[src/rtl/exe_pkg.sv]
// Shared encodings for the multi-cycle execute stage: ALU commands, shift kinds,
// FSM states and status flag bit positions.
package exe_pkg;

    localparam logic [3:0] CMD_MOV = 4'b0001;
    localparam logic [3:0] CMD_ADD = 4'b0010;
    localparam logic [3:0] CMD_ADC = 4'b0011;
    localparam logic [3:0] CMD_SUB = 4'b0100;
    localparam logic [3:0] CMD_SBC = 4'b0101;
    localparam logic [3:0] CMD_AND = 4'b0110;
    localparam logic [3:0] CMD_ORR = 4'b0111;
    localparam logic [3:0] CMD_EOR = 4'b1000;
    localparam logic [3:0] CMD_MVN = 4'b1001;

    typedef enum logic [1:0] {
        SH_LSL = 2'b00,
        SH_LSR = 2'b01,
        SH_ASR = 2'b10,
        SH_ROR = 2'b11
    } shift_kind_t;

    typedef enum logic [1:0] {
        S_IDLE  = 2'b00,
        S_SHIFT = 2'b01,
        S_EXEC  = 2'b10,
        S_HOLD  = 2'b11
    } exe_state_t;

    localparam int FLAG_N = 3;
    localparam int FLAG_Z = 2;
    localparam int FLAG_C = 1;
    localparam int FLAG_V = 0;

endpackage

[src/rtl/exe_stage_mc_if.sv]
// Instruction-in / result-out bus of the execute stage, plus the FSM state for observation.
// Handshake: a transfer happens on a rising edge where valid and ready are both 1;
// valid never waits on ready, and the payload is held stable while valid=1 and ready=0.
interface exe_stage_mc_if import exe_pkg::*; #(parameter int WIDTH = 32);
    logic             in_valid;
    logic             in_ready;
    logic             mem_read;
    logic             mem_write;
    logic             imm;
    logic [3:0]       exe_cmd;
    logic [3:0]       sr_in;
    logic [WIDTH-1:0] pc;
    logic [WIDTH-1:0] val_rn;
    logic [WIDTH-1:0] val_rm;
    logic [11:0]      shift_op;
    logic [23:0]      signed_imm_24;
    logic             out_valid;
    logic             out_ready;
    logic [WIDTH-1:0] alu_result;
    logic [WIDTH-1:0] br_address;
    logic [3:0]       status;
    exe_state_t       dbg_state;

    modport master (
        output in_valid, mem_read, mem_write, imm, exe_cmd, sr_in, pc, val_rn, val_rm,
               shift_op, signed_imm_24, out_ready,
        input  in_ready, out_valid, alu_result, br_address, status, dbg_state
    );

    modport slave (
        input  in_valid, mem_read, mem_write, imm, exe_cmd, sr_in, pc, val_rn, val_rm,
               shift_op, signed_imm_24, out_ready,
        output in_ready, out_valid, alu_result, br_address, status, dbg_state
    );
endinterface

[src/rtl/exe_stage_mc_alu_flags.sv]
// Combinational ALU: result of a op b and the {N,Z,C,V} flags it produces.
module alu_flags import exe_pkg::*; #(
    parameter int WIDTH = 32
) (
    input  logic [WIDTH-1:0] a,
    input  logic [WIDTH-1:0] b,
    input  logic [3:0]       cmd,
    input  logic             cin,
    output logic [WIDTH-1:0] result,
    output logic [3:0]       flags
);
    logic [WIDTH:0] sum;
    logic           is_arith;
    logic           is_sub;
    logic           known;

    always_comb begin
        sum      = '0;
        result   = '0;
        flags    = '0;
        is_arith = 1'b0;
        is_sub   = 1'b0;
        known    = 1'b1;
        // Subtraction is a + ~b + 1 so the carry-out is directly NOT borrow.
        case (cmd)
            CMD_MOV: result = b;
            CMD_MVN: result = ~b;
            CMD_ADD: begin sum = {1'b0, a} + {1'b0, b}; is_arith = 1'b1; end
            CMD_ADC: begin sum = {1'b0, a} + {1'b0, b} + (WIDTH+1)'(cin); is_arith = 1'b1; end
            CMD_SUB: begin
                sum = {1'b0, a} + {1'b0, ~b} + (WIDTH+1)'(1);
                is_arith = 1'b1; is_sub = 1'b1;
            end
            CMD_SBC: begin
                sum = {1'b0, a} + {1'b0, ~b} + (WIDTH+1)'(cin);
                is_arith = 1'b1; is_sub = 1'b1;
            end
            CMD_AND: result = a & b;
            CMD_ORR: result = a | b;
            CMD_EOR: result = a ^ b;
            default: known = 1'b0;
        endcase
        if (is_arith) result = sum[WIDTH-1:0];
        if (known) begin
            flags[FLAG_N] = result[WIDTH-1];
            flags[FLAG_Z] = (result == '0);
            if (is_arith) begin
                flags[FLAG_C] = sum[WIDTH];
                flags[FLAG_V] = is_sub
                    ? ((a[WIDTH-1] != b[WIDTH-1]) && (result[WIDTH-1] != a[WIDTH-1]))
                    : ((a[WIDTH-1] == b[WIDTH-1]) && (result[WIDTH-1] != a[WIDTH-1]));
            end
        end
    end
endmodule

[src/rtl/exe_stage_mc.sv]
// Multi-cycle execute stage: captures an instruction, shifts Val2 STEP bits per cycle,
// runs the ALU and branch adder, then holds the registered result until accepted.
module exe_stage_mc import exe_pkg::*; #(
    parameter int WIDTH = 32,
    parameter int STEP  = 1
) (
    input  logic          clk,
    input  logic          rst,
    exe_stage_mc_if.slave bus
);
    localparam int         AW       = $clog2(WIDTH) + 1;
    localparam logic [4:0] STEP_AMT = 5'(STEP);

    exe_state_t       state_q;
    shift_kind_t      kind_q;
    logic [WIDTH-1:0] sh_q, rn_q, pc_q;
    logic [4:0]       rem_q;
    logic [23:0]      off_q;
    logic [3:0]       cmd_q;
    logic             cin_q;
    logic             out_valid_q, in_ready_q;
    logic [WIDTH-1:0] alu_result_q, br_q;
    logic [3:0]       status_q;

    logic [WIDTH-1:0] init_val, sh_step, alu_res, off_ext;
    shift_kind_t      init_kind;
    logic [4:0]       init_amt, k;
    logic [AW-1:0]    k_w;
    logic [3:0]       alu_fl;
    logic             unused_sr;

    assign unused_sr = ^{bus.sr_in[3:2], bus.sr_in[0]};

    // Val2 source selection; memory offsets take priority over immediates.
    always_comb begin
        init_val  = bus.val_rm;
        init_kind = shift_kind_t'(bus.shift_op[6:5]);
        init_amt  = bus.shift_op[11:7];
        if (bus.mem_read || bus.mem_write) begin
            init_val  = WIDTH'(bus.shift_op);
            init_kind = SH_LSL;
            init_amt  = '0;
        end else if (bus.imm) begin
            init_val  = WIDTH'(bus.shift_op[7:0]);
            init_kind = SH_ROR;
            init_amt  = {bus.shift_op[11:8], 1'b0};
        end else if (bus.shift_op[4]) begin
            init_kind = SH_LSL;
            init_amt  = '0;
        end
    end

    always_comb begin
        k       = (rem_q > STEP_AMT) ? STEP_AMT : rem_q;
        k_w     = AW'(k);
        sh_step = sh_q;
        case (kind_q)
            SH_LSL:  sh_step = sh_q << k;
            SH_LSR:  sh_step = sh_q >> k;
            SH_ASR:  sh_step = $signed(sh_q) >>> k;
            SH_ROR:  sh_step = (sh_q >> k) | (sh_q << (AW'(WIDTH) - k_w));
            default: sh_step = sh_q;
        endcase
    end

    assign off_ext = WIDTH'($signed(off_q));

    alu_flags #(.WIDTH(WIDTH)) u_alu (
        .a(rn_q), .b(sh_q), .cmd(cmd_q), .cin(cin_q), .result(alu_res), .flags(alu_fl)
    );

    always_ff @(posedge clk) begin
        if (!rst) begin
            state_q      <= S_IDLE;
            out_valid_q  <= 1'b0;
            in_ready_q   <= 1'b1;
            alu_result_q <= '0;
            br_q         <= '0;
            status_q     <= '0;
            sh_q         <= '0;
            kind_q       <= SH_LSL;
            rem_q        <= '0;
            rn_q         <= '0;
            pc_q         <= '0;
            off_q        <= '0;
            cmd_q        <= '0;
            cin_q        <= 1'b0;
        end else begin
            case (state_q)
                S_IDLE: if (bus.in_valid) begin
                    sh_q       <= init_val;
                    kind_q     <= init_kind;
                    rem_q      <= init_amt;
                    rn_q       <= bus.val_rn;
                    pc_q       <= bus.pc;
                    off_q      <= bus.signed_imm_24;
                    cmd_q      <= bus.exe_cmd;
                    cin_q      <= bus.sr_in[1];
                    in_ready_q <= 1'b0;
                    state_q    <= (init_amt != '0) ? S_SHIFT : S_EXEC;
                end
                S_SHIFT: begin
                    sh_q  <= sh_step;
                    rem_q <= rem_q - k;
                    if (rem_q == k) state_q <= S_EXEC;
                end
                S_EXEC: begin
                    alu_result_q <= alu_res;
                    status_q     <= alu_fl;
                    br_q         <= pc_q + off_ext;
                    out_valid_q  <= 1'b1;
                    state_q      <= S_HOLD;
                end
                S_HOLD: if (bus.out_ready) begin
                    out_valid_q <= 1'b0;
                    in_ready_q  <= 1'b1;
                    state_q     <= S_IDLE;
                end
                default: state_q <= S_IDLE;
            endcase
        end
    end

    assign bus.in_ready   = in_ready_q;
    assign bus.out_valid  = out_valid_q;
    assign bus.alu_result = alu_result_q;
    assign bus.br_address = br_q;
    assign bus.status     = status_q;
    assign bus.dbg_state  = state_q;
endmodule

[src/flat_wrapper.sv]
// flat-port wrapper written by rule: the top's interface ports become plain ports
module exe_stage_mc_flat import exe_pkg::*;
#(
    parameter int WIDTH = 32,
    parameter int STEP  = 1
)
  (clk, rst, bus_in_valid, bus_mem_read, bus_mem_write, bus_imm, bus_exe_cmd, bus_sr_in, bus_pc, bus_val_rn, bus_val_rm, bus_shift_op, bus_signed_imm_24, bus_out_ready, bus_in_ready, bus_out_valid, bus_alu_result, bus_br_address, bus_status, bus_dbg_state);
  exe_stage_mc_if #(.WIDTH(WIDTH)) bus_i ();
  input  logic clk;
  input  logic rst;
  input wire logic [$bits(bus_i.in_valid)-1:0] bus_in_valid;
  input wire logic [$bits(bus_i.mem_read)-1:0] bus_mem_read;
  input wire logic [$bits(bus_i.mem_write)-1:0] bus_mem_write;
  input wire logic [$bits(bus_i.imm)-1:0] bus_imm;
  input wire logic [$bits(bus_i.exe_cmd)-1:0] bus_exe_cmd;
  input wire logic [$bits(bus_i.sr_in)-1:0] bus_sr_in;
  input wire logic [$bits(bus_i.pc)-1:0] bus_pc;
  input wire logic [$bits(bus_i.val_rn)-1:0] bus_val_rn;
  input wire logic [$bits(bus_i.val_rm)-1:0] bus_val_rm;
  input wire logic [$bits(bus_i.shift_op)-1:0] bus_shift_op;
  input wire logic [$bits(bus_i.signed_imm_24)-1:0] bus_signed_imm_24;
  input wire logic [$bits(bus_i.out_ready)-1:0] bus_out_ready;
  output wire logic [$bits(bus_i.in_ready)-1:0] bus_in_ready;
  output wire logic [$bits(bus_i.out_valid)-1:0] bus_out_valid;
  output wire logic [$bits(bus_i.alu_result)-1:0] bus_alu_result;
  output wire logic [$bits(bus_i.br_address)-1:0] bus_br_address;
  output wire logic [$bits(bus_i.status)-1:0] bus_status;
  output wire logic [$bits(bus_i.dbg_state)-1:0] bus_dbg_state;
  assign bus_i.in_valid = bus_in_valid;
  assign bus_i.mem_read = bus_mem_read;
  assign bus_i.mem_write = bus_mem_write;
  assign bus_i.imm = bus_imm;
  assign bus_i.exe_cmd = bus_exe_cmd;
  assign bus_i.sr_in = bus_sr_in;
  assign bus_i.pc = bus_pc;
  assign bus_i.val_rn = bus_val_rn;
  assign bus_i.val_rm = bus_val_rm;
  assign bus_i.shift_op = bus_shift_op;
  assign bus_i.signed_imm_24 = bus_signed_imm_24;
  assign bus_i.out_ready = bus_out_ready;
  assign bus_in_ready = bus_i.in_ready;
  assign bus_out_valid = bus_i.out_valid;
  assign bus_alu_result = bus_i.alu_result;
  assign bus_br_address = bus_i.br_address;
  assign bus_status = bus_i.status;
  assign bus_dbg_state = bus_i.dbg_state;
  exe_stage_mc #(.WIDTH(WIDTH), .STEP(STEP)) u_core (.clk(clk), .rst(rst), .bus(bus_i));
endmodule
[config.mk]
export PLATFORM = asap7
export DESIGN_NAME = exe_stage_mc_flat
export DESIGN_NICKNAME = d
export VERILOG_FILES = /design/src/rtl/exe_pkg.sv /design/src/rtl/exe_stage_mc_if.sv /design/src/rtl/exe_stage_mc_alu_flags.sv /design/src/rtl/exe_stage_mc.sv /design/src/flat_wrapper.sv
export SDC_FILE = /design/constraint.sdc
export NUM_CORES = 1
export LEC_CHECK = 0
export BUFFER_PORTS_ARGS = -buffer_cell BUFx3_ASAP7_75t_R
export CORE_MARGIN = 1
export CORE_UTILIZATION = 30
export CORNER = BC
export CTS_CLUSTER_DIAMETER = 10
export DETAILED_ROUTE_END_ITERATION = 10
export GPL_TIMING_DRIVEN = 0
export SLEW_MARGIN = 40
export SYNTH_ARGS = -nofsm -noshare
export SYNTH_HDL_FRONTEND = slang
export SYNTH_HIERARCHICAL = 1
export SYNTH_MINIMUM_KEEP_SIZE = 0
export SYNTH_SLANG_ARGS = --single-unit
[constraint.sdc]
# times in ps, capacitances in fF
create_clock -name clk -period 545 [get_ports clk]
set_input_delay 109 -clock clk [delete_from_list [all_inputs] [get_ports clk]]
set_output_delay 109 -clock clk [all_outputs]
set_load 1 [all_outputs]
=== Yosys cells after proc, flatten, opt, wreduce, memory -nomap -nowiden ===
Cells that the tools add are included.

* Flip-flop bits (word level): 204
* Latch bits: 0
* Bits in writable memories: 0
* ROM bits: 0
* Input port bits: 147
* Output and inout port bits: 72
* Word-level logic and storage cells: 105
* Memories kept: 0

* Add/sub/neg operators: 8
* $mul: 0
* Divide/modulo/power cells: 0
* Order comparisons: 1
* Equal/unequal tests: 22
* Shift operators: 4
* Mux-type cells: 33
* Bitwise gates (word level): 5
* Reductions and logical operators: 18

{| class="wikitable"
|+ Operators with widths
! operator !! number
|-
| $pmux W32 S5 || 1
|-
| $pmux W33 S4 || 1
|-
| $mux W32 || 4
|-
| $pmux W32 S4 || 1
|-
| $add A32 B32 Y33 || 2
|-
| $add A33 B1 Y33 || 2
|-
| $or A32 B32 Y32 || 2
|-
| $pmux W32 S2 || 1
|-
| $add A33 B1 Y33 const B || 1
|-
| $add A32 B32 Y32 || 1
|-
| $and A32 B32 Y32 || 1
|-
| $logic_not A32 Y1 || 1
|-
| $not A32 Y32 || 1
|-
| $shl A32 B5 Y32 || 1
|-
| $shl A32 B6 Y32 || 1
|-
| $shr A32 B5 Y32 || 1
|-
| $sshr A32 B5 Y32 || 1
|-
| $xor A32 B32 Y32 || 1
|-
| $mux W5 || 5
|-
| $eq A4 B3 Y1 const B || 4
|-
| $mux W2 || 8
|-
| $pmux W5 S2 || 1
|-
| $reduce_or A9 Y1 || 1
|-
| $eq A2 B2 Y1 const B || 4
|-
| other kinds (25) || 44
|}

=== Depth between registers and ports, before layout ===
* Word-level depth: 10
* Depth in mapped cells: 23
* Gate-level depth less buffers: 19

=== Hierarchy ===
The synthesis kept the hierarchy.

{| class="wikitable"
|+ Modules (own cells, without submodules)
! module !! instances !! cells each !! area an instance (um^2) !! sequential area each (um^2)
|-
| exe_stage_mc || 1 || 1358 || 170.309 || 59.486
|-
| alu_flags || 1 || 1515 || 166.810 || 0.000
|}

=== Worst setup path after synthesis ===
OpenSTA, ideal clock, no wires.

* Path type: register -> register
* Start: reg u_core.sh_q[0]
* End: reg u_core.status_q[2] (netlist: u_core/bus.status[2])
* Setup time: 10.1 ps
* Arrival: 513.3 ps
* Data required time: 534.9 ps
* Path slack: 21.6 ps
* Stages on the path, launching flop included: 23
* Buffers on the path: 3
* Clock period less this slack: 523.4 ps
* Path through: DFFHQNx1 > INVx1 > BUFx2 > INVx2 > NAND2x1 > FAx1 > MAJx2 > OA211x2 > BUFx6f > OA21x2 > BUFx6f > OA21x2 > OR3x1 > OR3x1 > OR5x2 > OR4x1 > OR5x1 > OA211x2 > AND5x1 > AND5x1 > AND5x2 > OR3x1 > OA211x2

* Word-level cells in the longest chain between the ends: 7
* Elaborated cells between the ends (all ways): 14
* Those cells by class: 5 x add/sub; 4 x mux; 4 x bitwise; 1 x reduce/logical

{| class="wikitable"
|+ Ends and longest elaborated chain
! item !! line !! RTL
|-
| start, declared || exe_stage_mc.sv:16 || <nowiki>logic [WIDTH-1:0] sh_q, rn_q, pc_q;</nowiki>
|-
| start signal, assigned || exe_stage_mc.sv:91 || <nowiki>sh_q <= init_val;</nowiki>
|-
| start signal, assigned || exe_stage_mc.sv:103 || <nowiki>sh_q <= sh_step;</nowiki>
|-
| $not A32 Y32 || exe_stage_mc_alu_flags.sv:27, exe_stage_mc_alu_flags.sv:31, exe_stage_mc_alu_flags.sv:35 ||
|-
| $add A32 B32 Y33 || exe_stage_mc_alu_flags.sv:31, exe_stage_mc_alu_flags.sv:35 ||
|-
| $add A33 B1 Y33 (on tied branches) || exe_stage_mc_alu_flags.sv:35, exe_stage_mc_alu_flags.sv:31 ||
|-
| $pmux W33 S4 || exe_stage_mc_alu_flags.sv:25 || <nowiki>case (cmd)</nowiki>
|-
| $mux W32 (*) || exe_stage_mc_alu_flags.sv:43 || <nowiki>if (is_arith) result = sum[WIDTH-1:0];</nowiki>
|-
| $logic_not A32 Y1 (*) || exe_stage_mc_alu_flags.sv:46 || <nowiki>flags[FLAG_Z] = (result == '0);</nowiki>
|-
| $mux W4 (*) || exe_stage_mc_alu_flags.sv:44 || <nowiki>if (known) begin</nowiki>
|-
| via u_core.alu_fl[2] || exe_stage_mc.sv:29 || <nowiki>logic [3:0] alu_fl;</nowiki>
|-
| end signal, assigned || exe_stage_mc.sv:109 || <nowiki>status_q <= alu_fl;</nowiki>
|-
| end, declared || exe_stage_mc.sv:23 || <nowiki>logic [3:0] status_q;</nowiki>
|}

Mark *: on every way through the listed nets, which the timed path passes. The rest lies on a longest branch.
A chain may end at the register's enable or synchronous reset.

=== Worst setup path in the final report ===
Ends and elaborated chain as after synthesis.

==> flow_summary.rst <==
.. list-table::
   :header-rows: 1

   * - Metric
     - Value
   * - Run status
     - finished, final reports clean
   * - Vias post-DR
     - 29,420
   * - Data arrival at the endpoint of the critical path
     - 606 ps
   * - Primary flip-flop cell chosen by synthesis mapping
     - DFFHQNx1_ASAP7_75t_R
   * - Number of DRC markers in iteration 0
     - 730
   * - Min-delay src
     - u_core/bus.br_address[25]$_SDFFE_PN0P_
   * - Post-Syn Area per Cell
     - 0.1173 µm²
   * - Cells on worst reg2reg path
     - 20
   * - Setup slack, reg-to-reg
     - 4 ps
   * - Net count, final
     - 3,292
   * - Area of all placed cells without fillers
     - 378.2 µm²
   * - Relative max-transition margin
     - 79.13%
   * - Number of global-route vias before repair
     - 24,920
   * - Fraction of power spent switching nets
     - 41.72%
   * - Top post-synthesis cells by count
     - 241 x INVx1_ASAP7_75t_R, 230 x OA211x2_ASAP7_75t_R, 205 x NAND2x1_ASAP7_75t_R
   * - Maximum frequency from static timing analysis
     - 1847 MHz
   * - TritonCTS clock tree
     - done
   * - Clock H-tree levels
     - 1
   * - Hold Slack
     - 45.91 ps
   * - Final period demand of the worst path
     - 541.3 ps
   * - Sequential share of power
     - 19.2%
   * - Chip height
     - 35.52 µm
   * - Worst path slowest cell
     - DFFHQNx1_ASAP7_75t_R
   * - Number of buffers added by the clock tree synthesis step
     - 20
   * - Switching Power
     - 1697 µW
   * - CP required
     - 610 ps
   * - Root Buffer Master
     - BUFx8_ASAP7_75t_R
   * - Count of input and output buffers
     - 215
   * - Share of the yosys chip area belonging to registers
     - 17.65%
   * - FF-to-FF End
     - u_core/bus.status[2]$_SDFFE_PN0P_
   * - Average wire per standard cell
     - 3.270 µm
   * - Fraction of final layout cells with drive strength greater than 1
     - 49.19%
   * - Total cell area at the placement stage
     - 364.9 µm²
   * - Capture endpoint of the worst hold path
     - u_core/bus.br_address[25]$_SDFFE_PN0P_
   * - Antenna viol nets, final
     - 0
   * - CP Launch Type
     - register
   * - Global-route wire length before repair
     - 15,830 µm
   * - Most area-hungry cell type in the Yosys netlist
     - DFFHQNx1_ASAP7_75t_R
   * - Placement row count
     - 123
   * - Crit Reg-Reg Startpoint
     - u_core/sh_q[0]$_SDFFE_PN0P_
   * - Type of destination of the critical path
     - register
   * - Power per cell area
     - 10,760 nW/µm²
   * - Highest ir drop seen on vdd
     - 2989 µV
   * - Pin slew with the least headroom to its limit
     - 66.80 ps
   * - Via density
     - 8.497
   * - Flip-flop and latch count after synthesis
     - 204
   * - Setup clock skew after layout
     - 9.569 ps
   * - Final cycle utilization of the critical path
     - 99.32%
   * - HPWL Detailed
     - 9219 µm
   * - Total die area
     - 1262 µm²
   * - Synthesized area
     - 337.1 µm²
   * - CTS clk-pin slew, worst paths
     - 13 ps
   * - Number of instances in the synthesized netlist
     - 2,873
   * - Fraction of registers with async set/reset
     - 0%
   * - Global router's overall resource usage
     - 10.23%
   * - RD Place Congestion
     - 0.6444
   * - Horizontal extent of the die
     - 35.52 µm
   * - Final Routed Wirelength
     - 11,320 µm
   * - CP Buf/Inv Count
     - 3
   * - WS Path Type
     - reg -> reg
   * - Maximum root-to-sink buffer count
     - 3
   * - Final setup viols
     - 0
   * - # DRC
     - 0
   * - Biggest area contributors in the synthesized netlist
     - DFFHQNx1_ASAP7_75t_R 18%, OA211x2_ASAP7_75t_R 8.0%, XNOR2x2_ASAP7_75t_R 6.8%
   * - Most repeated cell in the gate-level netlist after synthesis
     - INVx1_ASAP7_75t_R
   * - Core box area
     - 1112 µm²
   * - Cell class contributing the biggest share of worst-path delay
     - simple AND/OR/NAND/NOR gates
   * - Max-cap violations
     - 0
   * - Synthesis Warnings
     - 34
   * - Utilization of the core after routing
     - 34.02%
   * - Effective utilization at floorplan
     - 30.32%
   * - Class of the most critical hold timing path
     - reg -> reg
   * - Number of sinks on the clock net
     - 204
   * - Syn_nets
     - 3,023
   * - Internal power summed over all cells
     - 2371 µW
   * - Standby leakage power
     - 0.2745 µW
   * - Fin Setup TNS
     - 0 ps
   * - Relative contribution of combinational cells to total power
     - 63.8%
   * - I/O Pins
     - 219
   * - Final Hold Violating Endpoints
     - 0
   * - Detailed Routing Iterations Pass 1
     - 4
   * - Critical path peak fanout
     - 7
   * - Number of unique standard cell types used by synthesis
     - 57
   * - Fraction of synthesized cell area taken by the top area cell type
     - 17.65%
   * - Ant diodes
     - 0
   * - Part of the total power dissipated in the clock network
     - 17.0%
   * - Sequence of cells on the critical path
     - INVx1, BUFx3, INVx3, NAND2x2, FAx1, MAJx2, OA211x2, OAI21x1, AND4x1, OR4x2, AND5x2, AND4x2, XNOR2x2, AOI221x1, AND5x1, AND5x2, AND5x2, AND5x2, OR3x1, OA211x2
   * - Area Overhead vs Synth
     - 12.19%
   * - Dominant cell type by count on the critical path
     - AND5x2_ASAP7_75t_R
   * - Later-pin clock latency in the skew report
     - 76 ps
   * - Pin count of the biggest net entering global routing
     - 21
   * - Inst Count DP
     - 3,396
   * - Longest individual stage delay on the worst path
     - 40 ps
   * - Number of pins exceeding their max-slew limit in the final report
     - 0
   * - Final global-route overflow total
     - 0
   * - Min-Delay Path Depth
     - 2
   * - Final instance count without filler cells
     - 3,463
-- cell usage in the layout (no fill, tap or decap), types with 9 or more instances in the layout --
| master | netlist | final |
|---|---|---|
| BUFx6f_ASAP7_75t_R | 25 | 25 |
| OAI22x1_ASAP7_75t_R | 10 | 10 |
| AO21x1_ASAP7_75t_R | 190 | 190 |
| AOI211x1_ASAP7_75t_R | 34 | 34 |
| AO221x1_ASAP7_75t_R | 62 | 62 |
| OR4x1_ASAP7_75t_R | 45 | 45 |
| NOR2x1_ASAP7_75t_R | 66 | 66 |
| OA211x2_ASAP7_75t_R | 230 | 230 |
| XNOR2x2_ASAP7_75t_R | 142 | 142 |
| INVx1_ASAP7_75t_R | 241 | 238 |
| OR5x1_ASAP7_75t_R | 13 | 13 |
| OA21x2_ASAP7_75t_R | 111 | 112 |
| AND4x1_ASAP7_75t_R | 46 | 45 |
| AND5x1_ASAP7_75t_R | 24 | 21 |
| NOR3x1_ASAP7_75t_R | 23 | 23 |
| AND2x2_ASAP7_75t_R | 197 | 196 |
| AND3x1_ASAP7_75t_R | 127 | 127 |
| DFFHQNx1_ASAP7_75t_R | 204 | 204 |
| OAI21x1_ASAP7_75t_R | 66 | 66 |
| BUFx2_ASAP7_75t_R | 202 | 202 |
| AO22x1_ASAP7_75t_R | 14 | 14 |
| MAJx2_ASAP7_75t_R | 47 | 47 |
| AOI221x1_ASAP7_75t_R | 18 | 18 |
| AOI21x1_ASAP7_75t_R | 32 | 32 |
| OR2x2_ASAP7_75t_R | 121 | 121 |
| OR3x1_ASAP7_75t_R | 102 | 102 |
| BUFx16f_ASAP7_75t_R | 0 | 17 |
| AO31x2_ASAP7_75t_R | 23 | 23 |
| OA22x2_ASAP7_75t_R | 10 | 10 |
| AO32x1_ASAP7_75t_R | 63 | 63 |
| OA31x2_ASAP7_75t_R | 10 | 10 |
| NAND3x1_ASAP7_75t_R | 9 | 9 |
| BUFx3_ASAP7_75t_R | 10 | 259 |
| XOR2x2_ASAP7_75t_R | 79 | 79 |
| NAND2x1_ASAP7_75t_R | 205 | 204 |
-- power by group through the flow --
stage / Sequential [µW] / Combinational [µW] / Clock [µW]
6_report: 782 / 2590 / 693
5_1_grt: 786 / 2670 / 720
4_1_cts: 783 / 2540 / 698
3_5_place_dp: 800 / 2530 / 0
3_3_place_gp: 800 / 2520 / 0
2_1_floorplan: 795 / 2120 / 0
-- layout make-up --
type	count	area (µm²)
fill	5412	733.7
multi-input combinational	2185	248.1
sequential	204	59.49
timing repair buffer	249	21.84
buffer	238	19.44
inverter	244	10.79
tap	308	8.981
clock buffer	26	6.984
clock inverter	9	2.639
-- per-stage QoR --
step           total power, µW  setup WS [ps]
5_1_grt                   4179        -0.6720
2_1_floorplan             2919          21.64
3_5_place_dp              3328         -33.06
3_3_place_gp              3323         -33.32
6_report                  4068          3.718
4_1_cts                   4024        0.08682
-- cells by family (layout without fill, tap and decap cells) --
group | Yosys count | count (layout) | synth area share, %
xor+xnor | 230 | 230 | 10.98
fa+ha+maj | 50 | 50 | 2.011
buf+inv | 485 | 766 | 9.026
flops | 204 | 204 | 17.65
simple gates | 1003 | 1003 | 27.84
compound gates | 901 | 902 | 32.50
-- routing by layer --
| layer | share of wire [%] | track usage (%) | wire (µm) | up-vias |
|---|---|---|---|---|
| M1 | - | - | - | 10870 |
| M2 | 39 | 23.93 | 4412 | 16390 |
| M3 | 48 | 21.00 | 5476 | 1920 |
| M4 | 9.1 | 2.243 | 1031 | 233 |
| M5 | 3.4 | 2.344 | 389 | 6 |
| M6 | 0.0088 | 0 | 1 | 4 |
| M7 | 0.11 | 0.08767 | 12 | - |
-- tightest hold or removal path, stage by stage (launching register included) --
cell and delay, ps:
DFFHQNx1_ASAP7_75t_R 37, AO21x1_ASAP7_75t_R 14, AOI211x1_ASAP7_75t_R 6
-- state kept, by name, indices dropped and copies added (netlist names) --
signal / cells
u_core/bus.alu_result: 32
u_core/bus.br_address: 32
u_core/bus.dbg_state: 2
u_core/bus.in_ready: 1
u_core/bus.out_valid: 1
u_core/bus.status: 4
u_core/cin_q: 1
u_core/cmd_q: 4
u_core/kind_q: 2
u_core/off_q: 24
u_core/pc_q: 32
u_core/rem_q: 5
u_core/rn_q: 32
u_core/sh_q: 32
-- worst max path at each step --
stage                                startpoint                                end  slack (ps)  depth (start not counted)
CTS                 u_core/sh_q[0]$_SDFFE_PN0P_  u_core/bus.status[2]$_SDFFE_PN0P_        0.09                         23
floorplan           u_core/sh_q[0]$_SDFFE_PN0P_  u_core/bus.status[2]$_SDFFE_PN0P_          22                         22
global placement    u_core/sh_q[0]$_SDFFE_PN0P_  u_core/bus.status[2]$_SDFFE_PN0P_         -33                         22
global route        u_core/rn_q[0]$_SDFFE_PN0P_  u_core/bus.status[2]$_SDFFE_PN0P_        -0.7                         20
detailed placement  u_core/sh_q[0]$_SDFFE_PN0P_  u_core/bus.status[2]$_SDFFE_PN0P_         -33                         22
finish              u_core/sh_q[0]$_SDFFE_PN0P_  u_core/bus.status[2]$_SDFFE_PN0P_           4                         20
-- what timing repair did --
item                       in CTS  in global routing
resized for setup               8                  9
pin swaps                       8                 20
setup endpoints to repair       4                  3
hold buffers                    0                  0
gates cloned                    0                  1
setup buffers                  10                 24
No activity file was read; power rests on OpenSTA's default activity.
